The PDK used here is IHP SG13G2 with a modified .lib file: the timing, capacitance and power values were changed, while the .lef, .gds and wire RC files are unchanged. All results below are for the modified .lib, and differ from what the original PDK gives.

## src/rtl/mem_arb_pkg.sv

```systemverilog
// Shared types, default widths and address mapping for the memory arbiter.
// Latency: n/a (declarations only).
// Backpressure: n/a.
package mem_arb_pkg;

  typedef enum logic [1:0] {
    IDLE = 2'd0,
    BUSY = 2'd1,
    DONE = 2'd2
  } state_t;

  localparam int DATA_W  = 256;
  localparam int CADDR_W = 28;
  localparam int MADDR_W = 31;

  // Wide enough for any requester or controller address this block supports.
  localparam int MAP_W = 64;

  // Forward addr[lsb +: bits] to the controller, zero above.
  function automatic logic [MAP_W-1:0] map_addr(
    input logic [MAP_W-1:0] addr,
    input int               lsb,
    input int               bits
  );
    logic [MAP_W-1:0] mask;
    mask = (bits >= MAP_W) ? '1 : ((MAP_W'(1) << bits) - MAP_W'(1));
    return (addr >> lsb) & mask;
  endfunction

endpackage

```

## src/rtl/mem_arbiter_rr_if.sv

```systemverilog
// Requester and memory-controller bundle for the arbiter.
// Latency: n/a (wires only).
// Backpressure: completion pulses (req_ready) and controller handshakes travel here.
interface mem_arbiter_rr_if #(
  parameter int NUM_CH  = 3,
  parameter int DATA_W  = mem_arb_pkg::DATA_W,
  parameter int CADDR_W = mem_arb_pkg::CADDR_W,
  parameter int MADDR_W = mem_arb_pkg::MADDR_W
);
  logic [NUM_CH-1:0]         req_valid;
  logic [NUM_CH-1:0]         req_rw;
  logic [NUM_CH*CADDR_W-1:0] req_addr;
  logic [NUM_CH*DATA_W-1:0]  req_wdata;
  logic [NUM_CH-1:0]         req_ready;
  logic [NUM_CH-1:0]         req_err;
  logic [DATA_W-1:0]         rsp_rdata;
  logic [DATA_W-1:0]         data_wr;
  logic [MADDR_W-1:0]        data_addr;
  logic [DATA_W-1:0]         data_rd;
  logic                      data_rden;
  logic                      data_wren;
  logic                      mc_rd_valid;
  logic                      mc_wr_rdy;

  // Arbiter side.
  modport slave (
    input  req_valid, req_rw, req_addr, req_wdata, data_rd, mc_rd_valid, mc_wr_rdy,
    output req_ready, req_err, rsp_rdata, data_wr, data_addr, data_rden, data_wren
  );

  // Requester/controller side.
  modport master (
    output req_valid, req_rw, req_addr, req_wdata, data_rd, mc_rd_valid, mc_wr_rdy,
    input  req_ready, req_err, rsp_rdata, data_wr, data_addr, data_rden, data_wren
  );
endinterface

```

## src/rtl/rr_pick.sv

```systemverilog
// Round-robin / fixed-priority picker over NUM_CH request lines.
// Latency: combinational.
// Backpressure: none; the caller decides when a pick is consumed.
module rr_pick #(
  parameter int NUM_CH = 3,
  parameter int IDX_W  = $clog2(NUM_CH)
) (
  input  logic [NUM_CH-1:0] req,
  input  logic [IDX_W-1:0]  last,
  input  logic              mode,
  output logic [IDX_W-1:0]  grant,
  output logic              any_valid
);
  logic [IDX_W-1:0]  start;
  logic [NUM_CH-1:0] scan;
  logic [IDX_W-1:0]  cnt;
  logic [IDX_W-1:0]  off;
  logic              found;
  logic [IDX_W:0]    sum;

  // Rotate the request vector to the search start, take the lowest set bit, rotate back.
  always_comb begin
    start = '0;
    if (mode && (last != IDX_W'(NUM_CH - 1))) start = last + 1'b1;
    scan  = NUM_CH'({req, req} >> start);
    cnt   = '0;
    off   = '0;
    found = 1'b0;
    for (int k = 0; k < NUM_CH; k++) begin
      if (!found && scan[0]) begin
        found = 1'b1;
        off   = cnt;
      end
      scan = scan >> 1;
      cnt  = cnt + 1'b1;
    end
    sum = {1'b0, start} + {1'b0, off};
    if (sum >= (IDX_W+1)'(NUM_CH)) sum = sum - (IDX_W+1)'(NUM_CH);
    grant     = sum[IDX_W-1:0];
    any_valid = |req;
  end
endmodule

```

## src/rtl/mem_arbiter_rr.sv

```systemverilog
// N-channel arbiter in front of the DDR2 controller user interface (RR or fixed priority).
// Latency: req_valid -> rden/wren 1 cycle; completion -> req_ready 1 cycle; 1 turnaround cycle after.
// Backpressure: one command in flight; other requesters wait until req_ready, watchdog aborts stalls.
module mem_arbiter_rr #(
  parameter int NUM_CH      = 3,
  parameter int DATA_W      = mem_arb_pkg::DATA_W,
  parameter int CADDR_W     = mem_arb_pkg::CADDR_W,
  parameter int MADDR_W     = mem_arb_pkg::MADDR_W,
  parameter int ADDR_LSB    = 1,
  parameter int ADDR_BITS   = 25,
  parameter int RR_MODE     = 1,
  parameter int TIMEOUT_CYC = 1023
) (
  input logic            clk,
  input logic            reset,
  mem_arbiter_rr_if.slave bus
);
  import mem_arb_pkg::*;

  localparam int IDX_W = $clog2(NUM_CH);
  localparam int TMR_W = (TIMEOUT_CYC > 0) ? $clog2(TIMEOUT_CYC + 1) : 1;

  state_t             state_q, state_d;
  logic [IDX_W-1:0]   grant_q, grant_d;
  logic [IDX_W-1:0]   last_q, last_d;
  logic               rw_q, rw_d;
  logic [MADDR_W-1:0] addr_q, addr_d;
  logic [DATA_W-1:0]  wdat_q, wdat_d;
  logic               rden_q, rden_d;
  logic               wren_q, wren_d;
  logic [NUM_CH-1:0]  ready_q, ready_d;
  logic [NUM_CH-1:0]  err_q, err_d;
  logic [DATA_W-1:0]  rdata_q, rdata_d;
  logic [TMR_W-1:0]   timer_q, timer_d;

  logic [IDX_W-1:0]   pick_idx;
  logic               pick_any;
  logic [NUM_CH-1:0]  grant_oh;
  logic               timeout_hit;

  logic [CADDR_W-1:0] ch_addr  [NUM_CH];
  logic [DATA_W-1:0]  ch_wdata [NUM_CH];

  for (genvar i = 0; i < NUM_CH; i++) begin : g_unpack
    assign ch_addr[i]  = bus.req_addr[i*CADDR_W +: CADDR_W];
    assign ch_wdata[i] = bus.req_wdata[i*DATA_W +: DATA_W];
  end

  rr_pick #(.NUM_CH(NUM_CH), .IDX_W(IDX_W)) u_pick (
    .req       (bus.req_valid),
    .last      (last_q),
    .mode      (RR_MODE != 0),
    .grant     (pick_idx),
    .any_valid (pick_any)
  );

  assign grant_oh    = NUM_CH'(1) << grant_q;
  // The count includes the current BUSY cycle, so the abort lands on cycle TIMEOUT_CYC.
  assign timeout_hit = (TIMEOUT_CYC != 0) && ((timer_q + 1'b1) == TMR_W'(TIMEOUT_CYC));

  // Next-state and next-register values; completion beats a same-cycle timeout.
  always_comb begin
    state_d = state_q;
    grant_d = grant_q;
    last_d  = last_q;
    rw_d    = rw_q;
    addr_d  = addr_q;
    wdat_d  = wdat_q;
    rden_d  = rden_q;
    wren_d  = wren_q;
    ready_d = '0;
    err_d   = '0;
    rdata_d = rdata_q;
    timer_d = timer_q;
    case (state_q)
      IDLE: begin
        if (pick_any) begin
          grant_d = pick_idx;
          rw_d    = bus.req_rw[pick_idx];
          addr_d  = MADDR_W'(map_addr(64'(ch_addr[pick_idx]), ADDR_LSB, ADDR_BITS));
          wdat_d  = ch_wdata[pick_idx];
          rden_d  = !bus.req_rw[pick_idx];
          wren_d  = bus.req_rw[pick_idx];
          timer_d = '0;
          state_d = BUSY;
        end
      end
      BUSY: begin
        timer_d = timer_q + 1'b1;
        if (!rw_q && bus.mc_rd_valid) begin
          rdata_d = bus.data_rd;
          rden_d  = 1'b0;
          ready_d = grant_oh;
          state_d = DONE;
        end else if (rw_q && bus.mc_wr_rdy) begin
          wren_d  = 1'b0;
          ready_d = grant_oh;
          state_d = DONE;
        end else if (timeout_hit) begin
          rden_d  = 1'b0;
          wren_d  = 1'b0;
          ready_d = grant_oh;
          err_d   = grant_oh;
          state_d = DONE;
        end
      end
      DONE: begin
        last_d  = grant_q;
        timer_d = '0;
        addr_d  = '0;
        wdat_d  = '0;
        state_d = IDLE;
      end
      default: state_d = IDLE;
    endcase
  end

  // State and datapath registers with synchronous reset; reset drops enables with no response.
  always_ff @(posedge clk) begin
    if (reset) begin
      state_q <= IDLE;
      grant_q <= '0;
      last_q  <= IDX_W'(NUM_CH - 1);
      rw_q    <= 1'b0;
      addr_q  <= '0;
      wdat_q  <= '0;
      rden_q  <= 1'b0;
      wren_q  <= 1'b0;
      ready_q <= '0;
      err_q   <= '0;
      rdata_q <= '0;
      timer_q <= '0;
    end else begin
      state_q <= state_d;
      grant_q <= grant_d;
      last_q  <= last_d;
      rw_q    <= rw_d;
      addr_q  <= addr_d;
      wdat_q  <= wdat_d;
      rden_q  <= rden_d;
      wren_q  <= wren_d;
      ready_q <= ready_d;
      err_q   <= err_d;
      rdata_q <= rdata_d;
      timer_q <= timer_d;
    end
  end

  assign bus.req_ready = ready_q;
  assign bus.req_err   = err_q;
  assign bus.rsp_rdata = rdata_q;
  assign bus.data_wr   = wdat_q;
  assign bus.data_addr = addr_q;
  assign bus.data_rden = rden_q;
  assign bus.data_wren = wren_q;
endmodule

```

## src/flat_wrapper.sv

```systemverilog
// flat-port wrapper written by rule: the top's interface ports become plain ports
module mem_arbiter_rr_flat import mem_arb_pkg::*;
#(
  parameter int NUM_CH      = 3,
  parameter int DATA_W      = mem_arb_pkg::DATA_W,
  parameter int CADDR_W     = mem_arb_pkg::CADDR_W,
  parameter int MADDR_W     = mem_arb_pkg::MADDR_W,
  parameter int ADDR_LSB    = 1,
  parameter int ADDR_BITS   = 25,
  parameter int RR_MODE     = 1,
  parameter int TIMEOUT_CYC = 1023
)
  (clk, reset, bus_req_valid, bus_req_rw, bus_req_addr, bus_req_wdata, bus_data_rd, bus_mc_rd_valid, bus_mc_wr_rdy, bus_req_ready, bus_req_err, bus_rsp_rdata, bus_data_wr, bus_data_addr, bus_data_rden, bus_data_wren);
  mem_arbiter_rr_if #(.NUM_CH(NUM_CH), .DATA_W(DATA_W), .CADDR_W(CADDR_W), .MADDR_W(MADDR_W)) bus_i ();
  input logic clk;
  input logic reset;
  input wire logic [$bits(bus_i.req_valid)-1:0] bus_req_valid;
  input wire logic [$bits(bus_i.req_rw)-1:0] bus_req_rw;
  input wire logic [$bits(bus_i.req_addr)-1:0] bus_req_addr;
  input wire logic [$bits(bus_i.req_wdata)-1:0] bus_req_wdata;
  input wire logic [$bits(bus_i.data_rd)-1:0] bus_data_rd;
  input wire logic [$bits(bus_i.mc_rd_valid)-1:0] bus_mc_rd_valid;
  input wire logic [$bits(bus_i.mc_wr_rdy)-1:0] bus_mc_wr_rdy;
  output wire logic [$bits(bus_i.req_ready)-1:0] bus_req_ready;
  output wire logic [$bits(bus_i.req_err)-1:0] bus_req_err;
  output wire logic [$bits(bus_i.rsp_rdata)-1:0] bus_rsp_rdata;
  output wire logic [$bits(bus_i.data_wr)-1:0] bus_data_wr;
  output wire logic [$bits(bus_i.data_addr)-1:0] bus_data_addr;
  output wire logic [$bits(bus_i.data_rden)-1:0] bus_data_rden;
  output wire logic [$bits(bus_i.data_wren)-1:0] bus_data_wren;
  assign bus_i.req_valid = bus_req_valid;
  assign bus_i.req_rw = bus_req_rw;
  assign bus_i.req_addr = bus_req_addr;
  assign bus_i.req_wdata = bus_req_wdata;
  assign bus_i.data_rd = bus_data_rd;
  assign bus_i.mc_rd_valid = bus_mc_rd_valid;
  assign bus_i.mc_wr_rdy = bus_mc_wr_rdy;
  assign bus_req_ready = bus_i.req_ready;
  assign bus_req_err = bus_i.req_err;
  assign bus_rsp_rdata = bus_i.rsp_rdata;
  assign bus_data_wr = bus_i.data_wr;
  assign bus_data_addr = bus_i.data_addr;
  assign bus_data_rden = bus_i.data_rden;
  assign bus_data_wren = bus_i.data_wren;
  mem_arbiter_rr #(.NUM_CH(NUM_CH), .DATA_W(DATA_W), .CADDR_W(CADDR_W), .MADDR_W(MADDR_W), .ADDR_LSB(ADDR_LSB), .ADDR_BITS(ADDR_BITS), .RR_MODE(RR_MODE), .TIMEOUT_CYC(TIMEOUT_CYC)) u_core (.clk(clk), .reset(reset), .bus(bus_i));
endmodule
```

## config.mk

```make
export PLATFORM = ihp-sg13g2
export DESIGN_NAME = mem_arbiter_rr_flat
export DESIGN_NICKNAME = d
export VERILOG_FILES = /design/src/rtl/mem_arb_pkg.sv /design/src/rtl/mem_arbiter_rr_if.sv /design/src/rtl/rr_pick.sv /design/src/rtl/mem_arbiter_rr.sv /design/src/flat_wrapper.sv
export SDC_FILE = /design/constraint.sdc
export NUM_CORES = 1
export LEC_CHECK = 0
export CAP_MARGIN = 30
export CORE_AREA = 30 30 541 544
export CTS_CLUSTER_SIZE = 6
export DETAILED_ROUTE_END_ITERATION = 8
export DIE_AREA = 0 0 571 574
export DONT_BUFFER_PORTS = 1
export LIB_FILES = /design/modified/sg13g2_stdcell_typ_1p20V_25C.lib
export MAX_ROUTING_LAYER = Metal4
export PLACE_DENSITY = 0.43
export SYNTH_ARGS = -nofsm -noshare
export SYNTH_HDL_FRONTEND = slang
export SYNTH_SLANG_ARGS = --single-unit
```

## constraint.sdc

```tcl
create_clock -name clk -period 1.4 [get_ports clk]
set_clock_uncertainty 0.2 [all_clocks]
set_input_delay 0.21 -clock clk [delete_from_list [all_inputs] [get_ports clk]]
set_output_delay 0.21 -clock clk [all_outputs]
set_load 0.02 [all_outputs]
```

## ihp-sg13g2_excerpts/config.mk

```make
# Excerpt of ihp-sg13g2/config.mk
# A value set with ?= is a default, which the design's own settings replace.
export DONT_USE_CELLS += \
sg13g2_lgcp_1 \
sg13g2_sighold \
sg13g2_slgcp_1 \
sg13g2_dfrbp_2
export MIN_ROUTING_LAYER    ?= Metal2
export MAX_ROUTING_LAYER    ?= Metal5
```

## ihp-sg13g2_excerpts/tech.lef

```lef
# Excerpt of ihp-sg13g2/lef/sg13g2_tech.lef
LAYER Metal1
  TYPE ROUTING ;
  DIRECTION HORIZONTAL ;
  PITCH 0.42 ;
  WIDTH 0.16 ;
END Metal1
LAYER Metal2
  TYPE ROUTING ;
  DIRECTION VERTICAL ;
  PITCH 0.48 ;
  WIDTH 0.20 ;
END Metal2
LAYER Metal3
  TYPE ROUTING ;
  DIRECTION HORIZONTAL ;
  PITCH 0.42 ;
  WIDTH 0.20 ;
END Metal3
LAYER Metal4
  TYPE ROUTING ;
  DIRECTION VERTICAL ;
  PITCH 0.48 ;
  WIDTH 0.20 ;
END Metal4
LAYER Metal5
  TYPE ROUTING ;
  DIRECTION HORIZONTAL ;
  PITCH 0.42 ;
  WIDTH 0.20 ;
END Metal5
# Excerpt of ihp-sg13g2/lef/sg13g2_stdcell.lef
SITE CoreSite
  CLASS CORE ;
  SIZE 0.48 BY 3.78 ;
END CoreSite
```

## ihp-sg13g2_excerpts/setRC.tcl

```tcl
# Excerpt of ihp-sg13g2/setRC.tcl
# Resistance in kohm and capacitance in pF, per um of wire. Final timing uses extracted values instead.
set_layer_rc -layer Metal2 -resistance 2.53519E-03 -capacitance 1.69121E-04
set_layer_rc -layer Metal3 -resistance 1.54329E-03 -capacitance 1.82832E-04
set_layer_rc -layer Metal4 -resistance 6.31424E-04 -capacitance 1.66454E-04
set_layer_rc -layer Metal5 -resistance 6.84051E-04 -capacitance 8.57431E-05
set_wire_rc -signal -resistance 2.07259E-03 -capacitance 1.73072E-04
set_wire_rc -clock -resistance 2.48603E-03 -capacitance 1.44812E-04
```

## ihp-sg13g2_excerpts/modified/cells.lib

```liberty
/* modified .lib: these are not the original PDK's values */
/* An excerpt, not the whole library; the values are the modified ones that the flow read. Cells:
   for some kinds of gate, the type with the most instances after synthesis of the first run. Some
   cells of the worst setup path after synthesis of the first run are included. Some of that path's
   arcs have their delay table, with only the index points near the path's slews and loads. Where
   several tables fit an arc's edges, the slowest sets its delay; tables that set no delay on this
   path are left out. Further tables are examples, with their first few index points only. Other
   cells, attributes and tables are omitted. */
/* /design/modified/sg13g2_stdcell_typ_1p20V_25C.lib (modified) */
library (sg13g2_stdcell_typ_1p20V_25C) {
  delay_model : table_lookup;
  capacitive_load_unit (1,pf);
  leakage_power_unit : "1pW";
  time_unit : "1ns";
  voltage_unit : "1V";
  nom_voltage : 1.2;
  power_lut_template (POWER_7x7ds1) {
    variable_1 : input_transition_time;
    variable_2 : total_output_net_capacitance;
  }
  lu_table_template (TIMING_DELAY_7x7ds1) {
    variable_1 : input_net_transition;
    variable_2 : total_output_net_capacitance;
  }
  power_lut_template (passive_POWER_7x1ds1) {
    variable_1 : input_transition_time;
  }
  cell (sg13g2_a221oi_1) {
    area : 14.5152;
    cell_leakage_power : 243.098;
    pin (Y) {
      direction : "output";
      function : "!((A1*A2)+(B1*B2)+C1)";
      timing () {
        related_pin : "A1";
        timing_sense : negative_unate;
        timing_type : combinational;
        when : "(A2 * B1 * !B2 * !C1)";
        cell_rise (TIMING_DELAY_7x7ds1) {
          index_1 ("0.0186, 0.0966");
          index_2 ("0.001, 0.0234, 0.039");
          values ( \
            "0.10145, 0.291982, 0.422675", \
            "0.12838, 0.32091, 0.451927" \
          );
        }
      }
      internal_power () {
        related_pin : "C1";
        rise_power (POWER_7x7ds1) {
          index_1 ("0.0186, 0.0966");
          index_2 ("0.001, 0.0234, 0.039");
          values ( \
            "0.00375613, 0.00407106, 0.00407211", \
            "0.00361172, 0.00383019, 0.00386505" \
          );
        }
      }
    }
    pin (A1) {
      direction : "input";
      capacitance : 0.00281822;
      rise_capacitance : 0.00279419;
      fall_capacitance : 0.00284226;
    }
    pin (A2) {
      direction : "input";
      capacitance : 0.00285235;
      rise_capacitance : 0.00289822;
      fall_capacitance : 0.00280648;
    }
    pin (B1) {
      direction : "input";
      capacitance : 0.0027783;
      rise_capacitance : 0.0027704;
      fall_capacitance : 0.00278621;
    }
    pin (B2) {
      direction : "input";
      capacitance : 0.00286956;
      rise_capacitance : 0.00293099;
      fall_capacitance : 0.00280814;
    }
    pin (C1) {
      direction : "input";
      capacitance : 0.0027131;
      rise_capacitance : 0.0027867;
      fall_capacitance : 0.00263951;
    }
  }
  cell (sg13g2_and2_1) {
    area : 9.072;
    cell_leakage_power : 196.782;
    pin (X) {
      direction : "output";
      function : "(A*B)";
      timing () {
        related_pin : "B";
        timing_sense : positive_unate;
        timing_type : combinational;
        cell_rise (TIMING_DELAY_7x7ds1) {
          index_1 ("0.0186, 0.0966");
          index_2 ("0.001, 0.0234, 0.039");
          values ( \
            "0.0694471, 0.136913, 0.179631", \
            "0.0997464, 0.167986, 0.210759" \
          );
        }
      }
    }
    pin (A) {
      direction : "input";
      capacitance : 0.00310192;
      rise_capacitance : 0.00310413;
      fall_capacitance : 0.0030997;
    }
    pin (B) {
      direction : "input";
      capacitance : 0.00309407;
      rise_capacitance : 0.00315919;
      fall_capacitance : 0.00302894;
    }
  }
  cell (sg13g2_buf_1) {
    area : 7.2576;
    cell_leakage_power : 304.475;
    pin (X) {
      direction : "output";
      function : "A";
    }
    pin (A) {
      direction : "input";
      capacitance : 0.0028066;
      rise_capacitance : 0.00284299;
      fall_capacitance : 0.00277022;
    }
  }
  cell (sg13g2_buf_16) {
    area : 45.36;
    pin (X) {
      direction : "output";
      function : "A";
      timing () {
        related_pin : "A";
        timing_sense : positive_unate;
        timing_type : combinational;
        cell_rise (TIMING_DELAY_7x7ds1) {
          index_1 ("0.0186, 0.0966");
          index_2 ("0.001, 0.3744");
          values ( \
            "0.0324624, 0.0753664", \
            "0.0542938, 0.0978901" \
          );
        }
      }
    }
    pin (A) {
      direction : "input";
      capacitance : 0.0211419;
      rise_capacitance : 0.0214964;
      fall_capacitance : 0.0207874;
    }
  }
  cell (sg13g2_buf_8) {
    area : 23.5872;
    pin (X) {
      direction : "output";
      function : "A";
      timing () {
        related_pin : "A";
        timing_sense : positive_unate;
        timing_type : combinational;
        cell_rise (TIMING_DELAY_7x7ds1) {
          index_1 ("0.0186, 0.0966");
          index_2 ("0.001, 0.1872, 0.312");
          values ( \
            "0.0324048, 0.0746524, 0.100095", \
            "0.0543335, 0.0972631, 0.12262" \
          );
        }
      }
    }
    pin (A) {
      direction : "input";
      capacitance : 0.0106216;
      rise_capacitance : 0.010799;
      fall_capacitance : 0.0104442;
    }
  }
  cell (sg13g2_dfrbpq_1) {
    area : 48.9888;
    cell_leakage_power : 1015.93;
    pin (Q) {
      direction : "output";
      function : "IQ";
      timing () {
        related_pin : "CLK";
        timing_sense : non_unate;
        timing_type : rising_edge;
        cell_rise (TIMING_DELAY_7x7ds1) {
          index_1 ("0.0186, 0.0966, 0.174");
          index_2 ("0.001, 0.0234, 0.039");
          values ( \
            "0.131302, 0.186107, 0.222492", \
            "0.162862, 0.21815, 0.254633", \
            "0.184424, 0.23961, 0.276084" \
          );
        }
      }
    }
    pin (CLK) {
      direction : "input";
      capacitance : 0.0034344;
      rise_capacitance : 0.00368199;
      fall_capacitance : 0.00314555;
      internal_power () {
        rise_power (passive_POWER_7x1ds1) {
          index_1 ("0.0186, 0.0966, 0.174");
          values ( \
            "0.0121515, 0.0117266, 0.0117556" \
          );
        }
      }
    }
    pin (D) {
      direction : "input";
      capacitance : 0.00176033;
      rise_capacitance : 0.00174782;
      fall_capacitance : 0.00177285;
    }
    pin (RESET_B) {
      direction : "input";
      capacitance : 0.00630746;
      rise_capacitance : 0.00631977;
      fall_capacitance : 0.00629719;
    }
    ff (IQ,IQN) {
      clear : "RESET_B'";
      clocked_on : "CLK";
      next_state : "D";
    }
  }
  cell (sg13g2_inv_1) {
    area : 5.4432;
    cell_leakage_power : 101.435;
    pin (Y) {
      direction : "output";
      function : "!(A)";
      timing () {
        related_pin : "A";
        timing_sense : negative_unate;
        timing_type : combinational;
        cell_rise (TIMING_DELAY_7x7ds1) {
          index_1 ("0.0186, 0.0966");
          index_2 ("0.001, 0.0234, 0.039");
          values ( \
            "0.0162461, 0.0670686, 0.101228", \
            "0.0314684, 0.100629, 0.13615" \
          );
        }
      }
    }
    pin (A) {
      direction : "input";
      capacitance : 0.00301082;
      rise_capacitance : 0.00306516;
      fall_capacitance : 0.0029565;
    }
  }
  cell (sg13g2_mux2_1) {
    area : 18.144;
    cell_leakage_power : 327.631;
    pin (X) {
      direction : "output";
      function : "(!S*A0)+(S*A1)";
      timing () {
        related_pin : "A0";
        timing_sense : positive_unate;
        timing_type : combinational;
        cell_rise (TIMING_DELAY_7x7ds1) {
          index_1 ("0.0186, 0.0966, 0.174");
          index_2 ("0.001, 0.0234, 0.039");
          values ( \
            "0.0637652, 0.120764, 0.156591", \
            "0.0924288, 0.149696, 0.185601", \
            "0.111934, 0.169922, 0.205943" \
          );
        }
      }
    }
    pin (A0) {
      direction : "input";
      capacitance : 0.00322544;
      rise_capacitance : 0.00327469;
      fall_capacitance : 0.00317617;
    }
    pin (A1) {
      direction : "input";
      capacitance : 0.00334615;
      rise_capacitance : 0.0033952;
      fall_capacitance : 0.00329709;
    }
    pin (S) {
      direction : "input";
      capacitance : 0.00585836;
      rise_capacitance : 0.00591204;
      fall_capacitance : 0.00580467;
    }
  }
  cell (sg13g2_nand2_1) {
    area : 7.2576;
    cell_leakage_power : 129.181;
    pin (Y) {
      direction : "output";
      function : "!(A*B)";
      timing () {
        related_pin : "B";
        timing_sense : negative_unate;
        timing_type : combinational;
        cell_fall (TIMING_DELAY_7x7ds1) {
          index_1 ("0.0186, 0.0966");
          index_2 ("0.001, 0.0234");
          values ( \
            "0.0273475, 0.0999765", \
            "0.0465616, 0.128747" \
          );
        }
      }
      internal_power () {
        related_pin : "B";
        rise_power (POWER_7x7ds1) {
          index_1 ("0.0186, 0.0966");
          index_2 ("0.001, 0.0234, 0.039");
          values ( \
            "0.00232096, 0.00249651, 0.00246714", \
            "0.00213945, 0.00233454, 0.00234072" \
          );
        }
      }
    }
    pin (A) {
      direction : "input";
      capacitance : 0.00265506;
      rise_capacitance : 0.00269343;
      fall_capacitance : 0.00261668;
    }
    pin (B) {
      direction : "input";
      capacitance : 0.00273987;
      rise_capacitance : 0.00284835;
      fall_capacitance : 0.00263138;
    }
  }
  cell (sg13g2_nor2_1) {
    area : 7.2576;
    cell_leakage_power : 211.455;
    pin (Y) {
      direction : "output";
      function : "!(A+B)";
    }
    pin (A) {
      direction : "input";
      capacitance : 0.00370963;
      rise_capacitance : 0.00367486;
      fall_capacitance : 0.0037444;
    }
    pin (B) {
      direction : "input";
      capacitance : 0.00356125;
      rise_capacitance : 0.00365118;
      fall_capacitance : 0.00347131;
    }
  }
  cell (sg13g2_nor3_2) {
    area : 16.3296;
    pin (Y) {
      direction : "output";
      function : "!(A+B+C)";
      timing () {
        related_pin : "B";
        timing_sense : negative_unate;
        timing_type : combinational;
        cell_rise (TIMING_DELAY_7x7ds1) {
          index_1 ("0.0186, 0.0966, 0.174");
          index_2 ("0.001, 0.0468");
          values ( \
            "0.0608156, 0.253231", \
            "0.083889, 0.280579", \
            "0.0975767, 0.305194" \
          );
        }
      }
    }
    pin (A) {
      direction : "input";
      capacitance : 0.00702682;
      rise_capacitance : 0.00694657;
      fall_capacitance : 0.00710707;
    }
    pin (B) {
      direction : "input";
      capacitance : 0.0070172;
      rise_capacitance : 0.00701518;
      fall_capacitance : 0.0070192;
    }
    pin (C) {
      direction : "input";
      capacitance : 0.00679766;
      rise_capacitance : 0.00700664;
      fall_capacitance : 0.00658866;
    }
  }
  cell (sg13g2_o21ai_1) {
    area : 9.072;
    cell_leakage_power : 222.886;
    pin (Y) {
      direction : "output";
      function : "!((A1+A2)*B1)";
      timing () {
        related_pin : "A1";
        timing_sense : negative_unate;
        timing_type : combinational;
        cell_rise (TIMING_DELAY_7x7ds1) {
          index_1 ("0.0186, 0.0966, 0.174");
          index_2 ("0.001, 0.0234, 0.039");
          values ( \
            "0.0427786, 0.143121, 0.21183", \
            "0.0610229, 0.16386, 0.23275", \
            "0.0728858, 0.18161, 0.250751" \
          );
        }
      }
    }
    pin (A1) {
      direction : "input";
      capacitance : 0.00323669;
      rise_capacitance : 0.00332561;
      fall_capacitance : 0.00314776;
    }
    pin (A2) {
      direction : "input";
      capacitance : 0.00320698;
      rise_capacitance : 0.00338644;
      fall_capacitance : 0.00302751;
    }
    pin (B1) {
      direction : "input";
      capacitance : 0.00308124;
      rise_capacitance : 0.00316764;
      fall_capacitance : 0.00299485;
    }
  }
  cell (sg13g2_or2_1) {
    area : 9.072;
    cell_leakage_power : 217.152;
    pin (X) {
      direction : "output";
      function : "(A+B)";
      timing () {
        related_pin : "B";
        timing_sense : positive_unate;
        timing_type : combinational;
        cell_rise (TIMING_DELAY_7x7ds1) {
          index_1 ("0.0186, 0.0966");
          index_2 ("0.001, 0.0234");
          values ( \
            "0.033924, 0.0765804", \
            "0.056137, 0.0992466" \
          );
        }
      }
    }
    pin (A) {
      direction : "input";
      capacitance : 0.00303656;
      rise_capacitance : 0.00302494;
      fall_capacitance : 0.00304817;
    }
    pin (B) {
      direction : "input";
      capacitance : 0.00282546;
      rise_capacitance : 0.00288922;
      fall_capacitance : 0.00276168;
    }
  }
  cell (sg13g2_tiehi) {
    area : 7.2576;
    cell_leakage_power : 108.003;
    pin (L_HI) {
      direction : "output";
      function : "1";
    }
  }
  cell (sg13g2_xor2_1) {
    area : 14.5152;
    cell_leakage_power : 292.011;
    pin (X) {
      direction : "output";
      function : "(A^B)";
      timing () {
        related_pin : "A";
        timing_sense : non_unate;
        timing_type : combinational;
        cell_rise (TIMING_DELAY_7x7ds1) {
          index_1 ("0.0186, 0.0966");
          index_2 ("0.001, 0.0234");
          values ( \
            "0.0499173, 0.162067", \
            "0.0742387, 0.190202" \
          );
        }
      }
    }
    pin (A) {
      direction : "input";
      capacitance : 0.00580272;
      rise_capacitance : 0.00587179;
      fall_capacitance : 0.00573365;
    }
    pin (B) {
      direction : "input";
      capacitance : 0.00518697;
      rise_capacitance : 0.00526894;
      fall_capacitance : 0.00510499;
    }
  }
}
```

# results with the modified .lib
* Word level (Yosys, flattened, before mapping)
Cells that the tools add are included.
Widths: inputs -> output; s select.
** Word-level totals
- Bits in registers :: 568
- Bits of input ports :: 1118
- Output and inout port bits :: 551
- Logic and storage cells :: 92
** Operators by class
- $add $sub $neg :: 4
- Order comparisons :: 3
- Equal/unequal tests :: 10
- Shifts and indexed selects :: 2
- Multiplexer cells :: 37
- Bitwise operators :: 2
- Reduce and logical (&&, ||, !) cells :: 22
** Operators with widths (count)
- $mux 256 :: 3
- $bmux 256 s2 :: 1
- $pmux 256 s2 :: 1
- $pmux 31 s2 :: 1
- $bmux 28 s2 :: 1
- $mux 26 :: 2
- $mux 31 :: 1
- $pmux 10 s3 :: 1
- $mux 2 :: 7
- $mux 1 :: 11
- $add 10x1->10 const B :: 1
- $eq 10x10->1 const B :: 1
- $mux 10 :: 1
- $reduce_and 2->1 :: 5
- $mux 3 :: 3
- $reduce_and 4->1 :: 2
- $ne 3x1->1 const B :: 2
- $shr 6x2->3 :: 1
- $logic_and 1x1->1 :: 4
- $logic_not 1->1 :: 4
- $ne 2x2->1 const B :: 2
- $ne 4x1->1 const B :: 1
- $pmux 1 s2 :: 2
- $pmux 2 s2 :: 1
- 20 further kinds :: 21

* Longest topological paths before layout
Gate-level depths: netlist of the first run.
- Depth after elaboration :: 19
- Gate-level depth with buffers :: 10
- Depth with buffers taken out :: 5

* Hierarchy
From an unflattened synthesis of the first run, not the netlist that was laid out.
** Unflattened totals
- Cells, all modules :: 2871
- Area, all modules :: 51204.2 um^2
** Modules (own cells, without submodules)
- mem_arbiter_rr :: instances 1, cells an instance 2855, area each 51037.3 um^2, sequential area each 27531.7 um^2
- rr_pick :: instances 1, cells an instance 16, area each 166.9 um^2, sequential area each 0.0 um^2

* Worst setup path after synthesis of the first run
No wires, ideal clock.
- Kind :: input to register
- From :: input bus_req_valid[1]
- To :: register u_core.wdat_q[0], in the netlist u_core.bus.data_wr[0]
- Setup time :: 0.116 ns
- Data arrival time :: 0.845 ns
- Required time :: 1.084 ns
- Path slack :: 0.239 ns
- Stages on the path :: 10
- Path buffers :: 5
- Cell sequence :: buf_8 > nor3_2 > and2_1 > or2_1 > buf_8 > buf_16 > buf_16 > buf_8 > nand2_1 > a221oi_1
** On the way
- Cells in the longest elaborated chain, start to end :: 17
- Elaborated cells between the ends (all ways) :: 22
- Those cells by class :: add/sub: 2; order compare: 1; eq/ne: 1; shift: 1; mux: 10; bitwise: 1; reduce/logical: 6
** Ends and longest elaborated chain
- from (decl) :: RTL line flat_wrapper.sv:17 : input wire logic [$bits(bus_i.req_valid)-1:0] bus_req_valid;
- $shr 6x2->3 :: RTL line rr_pick.sv:25 : scan = NUM_CH'({req, req} >> start);
- $mux 1 :: RTL line rr_pick.sv:30 : if (!found && scan[0]) begin
- $logic_not 1->1 :: RTL line rr_pick.sv:30
- $logic_and 1x1->1 :: RTL line rr_pick.sv:30
- $mux 1 :: RTL line rr_pick.sv:30
- $logic_not 1->1 :: RTL line rr_pick.sv:30
- $logic_and 1x1->1 :: RTL line rr_pick.sv:30
- $mux 2 :: RTL line rr_pick.sv:30
- $add 2x2->3 :: RTL line rr_pick.sv:37 : sum = {1'b0, start} + {1'b0, off};
- $ge 3x2->1 / $sub 2x2->2 (equally long branches) :: RTL line rr_pick.sv:38 : if (sum >= (IDX_W+1)'(NUM_CH)) sum = sum - (IDX_W+1)'(NUM_CH);
- $mux 2 :: RTL line rr_pick.sv:38
- $not 2->3 (implied by the code) :: RTL line mem_arbiter_rr.sv:81 : wdat_d = ch_wdata[pick_idx];
- $bmux 256 s2 :: RTL line mem_arbiter_rr.sv:81
- $mux 256 (implied by the code) (2 in a row) :: RTL line mem_arbiter_rr.sv:81
- $mux 256 :: RTL line mem_arbiter_rr.sv:77 : if (pick_any) begin
- $pmux 256 s2 :: RTL line mem_arbiter_rr.sv:75 : case (state_q)
- to (signal assigned) :: RTL line mem_arbiter_rr.sv:139 : wdat_q <= wdat_d;
- to (decl) :: RTL line mem_arbiter_rr.sv:28 : logic [DATA_W-1:0] wdat_q, wdat_d;
Parallel ways exist; a longest one is shown, timed or not. The select of a mux whose other input is x is not followed.
A chain may end at the register's enable or synchronous reset.

* Worst setup path after layout of the first run
- From :: register u_core.last_q[1]
- To :: register u_core.wdat_q[82], in the netlist u_core.bus.data_wr[82]
** On the way
- Cells in the longest elaborated chain, start to end :: 19
- Elaborated cells between the ends (all ways) :: 22
- Those cells by class :: add/sub: 3; order compare: 1; eq/ne: 1; shift: 1; mux: 11; bitwise: 1; reduce/logical: 4
** Ends and longest elaborated chain
- from (decl) :: RTL line mem_arbiter_rr.sv:25 : logic [IDX_W-1:0] last_q, last_d;
- from (signal assigned) :: RTL line mem_arbiter_rr.sv:123 : last_q <= IDX_W'(NUM_CH - 1);
- from (signal assigned) :: RTL line mem_arbiter_rr.sv:136 : last_q <= last_d;
- $add 2x1->2 / $ne 2x2->1 (equally long branches) :: RTL line rr_pick.sv:24 : if (mode && (last != IDX_W'(NUM_CH - 1))) start = last + 1'b1;
- $mux 2 * :: RTL line rr_pick.sv:24
- $shr 6x2->3 :: RTL line rr_pick.sv:25
- $mux 1 :: RTL line rr_pick.sv:30
- $logic_not 1->1 :: RTL line rr_pick.sv:30
- $logic_and 1x1->1 :: RTL line rr_pick.sv:30
- $mux 1 :: RTL line rr_pick.sv:30
- $logic_not 1->1 :: RTL line rr_pick.sv:30
- [2 not listed]
- $add 2x2->3 * :: RTL line rr_pick.sv:37
- $ge 3x2->1 / $sub 2x2->2 (equally long branches) :: RTL line rr_pick.sv:38
- $mux 2 * :: RTL line rr_pick.sv:38
- $not 2->3 (implied by the code) * :: RTL line mem_arbiter_rr.sv:81
- $bmux 256 s2 * :: RTL line mem_arbiter_rr.sv:81
- $mux 256 (implied by the code) * (2 in a row) :: RTL line mem_arbiter_rr.sv:81
- $mux 256 * :: RTL line mem_arbiter_rr.sv:77
- $pmux 256 s2 * :: RTL line mem_arbiter_rr.sv:75
Mark *: on every way between the ends. The rest lies on a longest branch, timed or not. The select of a mux whose other input is x is not followed.

* The excerpt's cells in the synthesized netlist of the first run
** Instances and area
- nand2_1 :: count 809, area 5871.4 um^2
- dfrbpq_1 :: count 562, area 27531.7 um^2
- a221oi_1 :: count 562, area 8157.5 um^2
- nor2_1 :: count 297, area 2155.5 um^2
- o21ai_1 :: count 296, area 2685.3 um^2
- inv_1 :: count 293, area 1594.9 um^2
- buf_1 :: count 156, area 1132.2 um^2
- buf_8 :: count 42, area 990.7 um^2
- and2_1 :: count 5, area 45.4 um^2
- or2_1 :: count 5, area 45.4 um^2
- buf_16 :: count 3, area 136.1 um^2
- xor2_1 :: count 2, area 29.0 um^2
- mux2_1 :: count 1, area 18.1 um^2
- nor3_2 :: count 1, area 16.3 um^2
- tiehi :: count 1, area 7.3 um^2
- other types (21) :: count 789, area 7576.9 um^2
- all cells :: count 3824, area 57993.6 um^2

* Cell delays on the worst setup path before layout of the first run
No wires, ideal clock.
** Start of the path
- Kind :: input to register
- Arrival at the input port :: 0.2100 ns
** Arc by arc
- buf_8 :: arc A to X, edges fall to fall, slew at the input 0.0000 ns, fanout 6, output load 0.0211 pF, arc delay 0.0355 ns, output arrival 0.2455 ns
- nor3_2 :: arc B to Y, edges fall to rise, slew at the input 0.0133 ns, fanout 3, output load 0.0099 pF, arc delay 0.0964 ns, output arrival 0.3419 ns
- and2_1 :: arc B to X, edges rise to rise, slew at the input 0.0911 ns, fanout 2, output load 0.0065 pF, arc delay 0.1145 ns, output arrival 0.4564 ns
- or2_1 :: arc B to X, edges rise to rise, slew at the input 0.0407 ns, fanout 1, output load 0.0108 pF, arc delay 0.0589 ns, output arrival 0.5153 ns
- buf_8 :: arc A to X, edges rise to rise, slew at the input 0.0352 ns, fanout 4, output load 0.0539 pF, arc delay 0.0491 ns, output arrival 0.5644 ns
- buf_16 :: arc A to X, edges rise to rise, slew at the input 0.0235 ns, fanout 10, output load 0.1234 pF, arc delay 0.0479 ns, output arrival 0.6124 ns
- buf_16 :: arc A to X, edges rise to rise, slew at the input 0.0258 ns, fanout 10, output load 0.1080 pF, arc delay 0.0468 ns, output arrival 0.6591 ns
- buf_8 :: arc A to X, edges rise to rise, slew at the input 0.0236 ns, fanout 10, output load 0.0285 pF, arc delay 0.0401 ns, output arrival 0.6992 ns
- nand2_1 :: arc B to Y, edges rise to fall, slew at the input 0.0162 ns, fanout 1, output load 0.0028 pF, arc delay 0.0327 ns, output arrival 0.7319 ns
- a221oi_1 :: arc A1 to Y, edges fall to rise, slew at the input 0.0336 ns, fanout 1, output load 0.0018 pF, arc delay 0.1130 ns, output arrival 0.8449 ns
** At the end point
- Data arrival time :: 0.8449 ns
- Required time :: 1.0842 ns
- Path slack :: 0.2394 ns

# results with the modified .lib
==> results.cfg, run 1 <==
[outcome]
status = finished with violations
violations = negative hold slack, max-fanout violations, negative setup slack

[route]
drt-initial-drc-count = 3747
viasPerCell = 6.50
num_vias = 41000
dr.pass1.iters = 5
wirelength_mm = 316
drc_errors = 0
postRouteAntennaNets = 0
wire_per_inst_um = 50.0

[setup_path]
cp_max_fo = 8
reg2reg_slack_ns = -0.07
r2r-start = u_core.last_q[1]
rr_endpoint = u_core.bus.data_wr[82]
crit_path_start_kind = flip-flop
path_class = reg2reg
rr_worst_depth = 11
required_ns = 1.29
cp_data_arrival_time_ns = 1.35
endpoint_kind = flip-flop

[sta]
fanout_violations = 3
hold_slack_ns = -0.0314
fin_crit_sh_pct = 105
finalMaxSlewViolations = 0
max-slew-margin-rel_pct = 88.2
timing.fmax_mhz = 682
hold_viol = 1
rsz0062_at_grt = yes
finalSetupViolations = 9
fin_ws_ns = -0.0662
fin_crit_ns = 1.47
worst_pin_slew_ns = 0.296

[placement]
place_ws_ns = -0.155
routabilityCongestion = 0.915
dpl.hpwl_mm = 261
dp_cells = 4716
io_buffer_count = 0
placed_area_um2 = 64500

[floorplanning]
die_y_um = 574
core_area_um2 = 261000
taps = 0
dieArea_um2 = 328000
initial_core_util_pct = 22.3
io-pin-count = 1669
floorplan.rows = 135
die_x_um = 571

[clock_network]
cts.clk_slew.worst_paths_ns = 0.01
cts_root_buf = buf_16
htree_levels = 4
insertion_delay_ns = 0.21
clock-sinks = 562
cts_tree = built
clockBufferDepth = 3
cts_buffers = 111

[yosys]
ys.flop_type = dfrbpq_1
yosys_warnings = 1
synth.ff_latch_count = 562
yosysSeqAreaShare_pct = 47.5
yosysTopAreaCell = dfrbpq_1
netlist_instances = 3824
synth_area_leaders = dfrbpq_1 47%, a221oi_1 14%, nand2_1 10%
netlist_area_um2 = 58000
synth_top_area_share_pct = 47.5
ys_types = 36
synthesis.area_per_instance_um2 = 15.2

[final_layout]
final_net_count = 7393
area_growth_pct = 61.7
final_cell_area_um2 = 93800
drive_gt1_share_pct = 6.55
final_cells = 6318

[global_routing]
grt_pass1_vias = 37200
grt_start_max_net_pins = 178
grt_pass1_wl_mm = 401
track_usage_pct = 16.0
overflow = 0
antenna_found_initial = 52

[min_path]
hp-start = bus_req_wdata[659]
holdPathStages = 2
whs_endpoint = u_core.bus.data_wr[147]
hold_path_class = in2reg

[run]
cap_violations = 0

[pwr]
pwr_density_cell_nw_per_um2 = 604
leakage_uw = 21.6
vdd_drop_max_mv = 18.5
power breakdown:
part           switching [uW]  internal, uW  total, uW
clock                    6930         12900      19900
combinational            4270          4640       8910
sequential               1980         25800      27800
total                   13200         43400      56600
worst max-delay path by stage:
stage,startpoint,to,slack (ns),depth (start not counted)
after detailed placement,bus_req_valid[2],u_core.bus.data_wr[103],-0.15,10
after global placement,bus_req_valid[2],u_core.bus.data_wr[107],-0.18,10
after global routing,u_core.last_q[1],u_core.bus.data_wr[147],-0.08,9
after floorplan,bus_req_valid[1],u_core.bus.data_wr[0],0.24,10
after CTS,u_core.state_q[1],u_core.bus.data_wr[151],0.004,10
final,u_core.last_q[1],u_core.bus.data_wr[82],-0.07,11
flip-flops by register name, indices dropped and copies added (netlist names), 2 cells and up:
name	count
u_core.bus.data_addr	25
u_core.bus.data_wr	256
u_core.bus.req_err	3
u_core.bus.req_ready	3
u_core.bus.rsp_rdata	256
u_core.grant_q	2
u_core.last_q	2
u_core.state_q	2
u_core.timer_q	10
cell families after synthesis:
logic type,share of synthesized area [%]
AO/OA/AOI/OAI,27.4
XOR/XNOR,0.0751
other,0.0250
flip-flops,47.5
multiplexers,0.0313
AND/OR/NAND/NOR,14.8
buffers and inverters,10.2
critical path, stage by stage, from the launching register on:
cell	delay, ns
dfrbpq_2	0.16
buf_2	0.05
or2_1	0.05
a21oi_2	0.09
nor2_2	0.10
buf_8	0.06
buf_4	0.05
buf_8	0.05
buf_1	0.10
o21ai_1	0.05
dlygate4sd3_1	0.22
a221oi_1	0.15
cell type report:
class                           count  area [um^2]
Fill cell                       16500       167000
Tie cell                          568         4120
Clock buffer                      113         5130
Inverter                          293         1600
Multi-Input combinational cell   2577        24600
Timing Repair Buffer             2162        30500
Antenna cell                       42          229
Clock inverter                      1         7.26
Sequential cell                   562        27500
stage by stage:
| step | util, % | TNS (ns) | power (uW) |
|---|---|---|---|
| 5_1_grt | 36.0 | -0.645 | 58200 |
| 4_1_cts | 32.8 | 0 | 55300 |
| 3_3_place_gp | 24.7 | -20.82 | 33200 |
| 2_1_floorplan | - | 0 | 30700 |
| 6_report | 36.0 | -0.162 | 56600 |
| 3_5_place_dp | 24.7 | -15.88 | 33300 |
layout by cell type (no fill, tap or decap), drive strengths merged:
cell / count
a221oi: 562
and3: 2
nor2: 299
nand3: 2
a21oi: 553
xor2: 2
mux2: 1
nor2b: 4
antennanp: 42
nand2b: 6
inv: 294
xnor2: 1
nand3b: 1
nor4: 4
nand2: 809
o21ai: 296
tiehi: 562
and2: 5
nand4: 4
dfrbpq: 562
dlygate4sd3: 1408
tielo: 6
or2: 6
a22oi: 2
dlygate4sd2: 2
nor3: 15
or4: 2
buf: 865
or3: 1
cell usage after synthesis (6+ instances only):
cell type,number
inv_1,293
a21oi_1,550
nor2_1,297
buf_2,128
buf_8,42
o21ai_1,296
a221oi_1,562
nor3_1,14
buf_4,61
nand2b_1,6
nand2_1,809
dfrbpq_1,562
buf_1,156
layer usage:
layer	wire length (um)	track usage, %	part of all wire (%)
Metal2	155000	27.9	49
Metal3	143000	19.0	45
Metal4	17400	0.375	5.5
Metal5	0	-	0
what timing repair did:
item	CTS	global route
endpoints found under the setup margin	126	227
endpoints found under the hold margin	555	375
pin swaps	4	98
gates resized for setup	4	110
setup buffers	10	27
hold buffers	969	459
Power figures use the tool's default switching activity.
==> run 2, diff against run 1 <==
Settings changed: MAX_ROUTING_LAYER Metal4 to unset.
# results with the modified .lib
==> run 2 against run 1 <==
  * The flow still finishes with violations (negative hold slack, max-fanout violations, negative setup slack)
  * Highest routed layer is now Metal5
  * Combinational power grew 0.4%
  * Via count is essentially flat
  * Final cell count shrank 0.22%
  * Critical path depth shrank 2
  * Register-to-register slack is essentially flat
  * Largest cell class unchanged
  * First-iteration DRC count shrank 2.8%
==> results.cfg, run 2 (same netlist as run 1, synthesis figures left out) <==
[setup_path]
reg2reg_slack_ns = -0.05
path_class = reg2reg
crit_path_start_kind = flip-flop
cp_max_fo = 8
cp_data_arrival_time_ns = 1.34
endpoint_kind = flip-flop
required_ns = 1.29

[floorplanning]
die_y_um = 574
core_area_um2 = 261000
taps = 0
initial_core_util_pct = 22.3
die_x_um = 571
dieArea_um2 = 328000
floorplan.rows = 135
io-pin-count = 1669

[placement]
routabilityCongestion = 0.717
io_buffer_count = 0
placed_area_um2 = 64500
dpl.hpwl_mm = 261
dp_cells = 4716

[clock_network]
htree_levels = 4
clockBufferDepth = 3
cts_root_buf = buf_16
insertion_delay_ns = 0.21
clock-sinks = 562
cts.clk_slew.worst_paths_ns = 0.01
cts_buffers = 111
cts_tree = built

[final_layout]
final_core_util_pct = 36.0
layout_common_cells = 1408 x dlygate4sd3_1, 808 x nand2_1, 562 x a221oi_1, 562 x tiehi, 558 x dfrbpq_1
final_cells = 6304
drive_gt1_share_pct = 6.46
area_growth_pct = 61.6
final_common_cell = dlygate4sd3_1
final_net_count = 7397
final_cell_area_um2 = 93700

[sta]
finalMaxSlewViolations = 0
hold_viol = 1
hold_slack_ns = -0.0297
fin_crit_ns = 1.45
fanout_violations = 2
fin_crit_sh_pct = 104
max-slew-margin-rel_pct = 80.7
timing.fmax_mhz = 688
worst_pin_slew_ns = 0.485
fin_setup_tns_ns = -0.294
rsz0062_at_grt = yes
finalSetupViolations = 10
fin_ws_ns = -0.0544

[pwr]
vdd_drop_max_mv = 18.4
pwr_density_cell_nw_per_um2 = 604
leakage_uw = 21.6

[global_routing]
overflow = 0
grt_start_max_net_pins = 178
grt_pass1_vias = 36900
track_usage_pct = 11.6
antenna_found_initial = 52
grt_pass1_wl_mm = 398

[run]
cap_violations = 0

[route]
drt-initial-drc-count = 3643
postRouteAntennaNets = 0
drc_errors = 0
wirelength_mm = 316
viasPerCell = 6.52
num_vias = 41100
wire_per_inst_um = 50.2
dr.pass1.iters = 5

[min_path]
hold_path_class = in2reg

[outcome]
status = finished with violations
violations = negative hold slack, max-fanout violations, negative setup slack
-- run 2: layout make-up --
cell class	count	area, um^2
Tie cell	568	4120
Antenna cell	24	131
Fill cell	16500	167000
Clock buffer	113	5130
Timing Repair Buffer	2166	30600
Multi-Input combinational cell	2577	24600
Sequential cell	562	27500
Clock inverter	1	7.26
Inverter	293	1600
-- run 2: through the flow --
| stage | power, uW | worst slack, ns |
|---|---|---|
| 2_1_floorplan | 30700 | 0.239 |
| 3_3_place_gp | 33200 | -0.183 |
| 3_5_place_dp | 33300 | -0.155 |
| 4_1_cts | 55300 | 0.00353 |
| 5_1_grt | 58200 | -0.0778 |
| 6_report | 56600 | -0.0544 |
-- run 2: layer usage --
| metal | routed length (um) | vias to the layer above | GRT usage (%) |
|---|---|---|---|
| Metal1 | - | 18400 | - |
| Metal2 | 155000 | 20300 | 27.6 |
| Metal3 | 141000 | 2165 | 18.9 |
| Metal4 | 18000 | 137 | 0.684 |
| Metal5 | 1840 | - | 0.147 |
-- run 2: worst paths after layout --
path                      startpoint                       to  cells past startpoint
setup / recovery    u_core.last_q[1]  u_core.bus.data_wr[147]                      9
hold / removal    bus_req_wdata[659]  u_core.bus.data_wr[147]                      2
setup reg to reg    u_core.last_q[1]  u_core.bus.data_wr[147]                      9
hold reg to reg     u_core.last_q[1]         u_core.last_q[1]                      2
-- run 2: what timing repair did --
| action | 4_1_cts | 5_1_grt |
|---|---|---|
| gates resized for setup | 4 | 106 |
| endpoints found under the setup margin | 126 | 226 |
| hold buffers | 969 | 459 |
| setup buffers | 10 | 29 |
| pin swaps | 4 | 100 |
| endpoints found under the hold margin | 555 | 380 |
-- run 2: critical path, cell delays in order, from the launching register on --
cell	delay [ns]
dfrbpq_2	0.15
buf_2	0.05
nor2b_2	0.06
nor2_2	0.05
buf_8	0.06
buf_16	0.04
a221oi_1	0.40
buf_2	0.12
o21ai_1	0.04
a221oi_1	0.15
-- run 2: report_power, final --
group          switching, uW  internal (uW)
Clock                   6920          12900
Combinational           4290           4660
Sequential              1980          25800
Total                  13200          43400
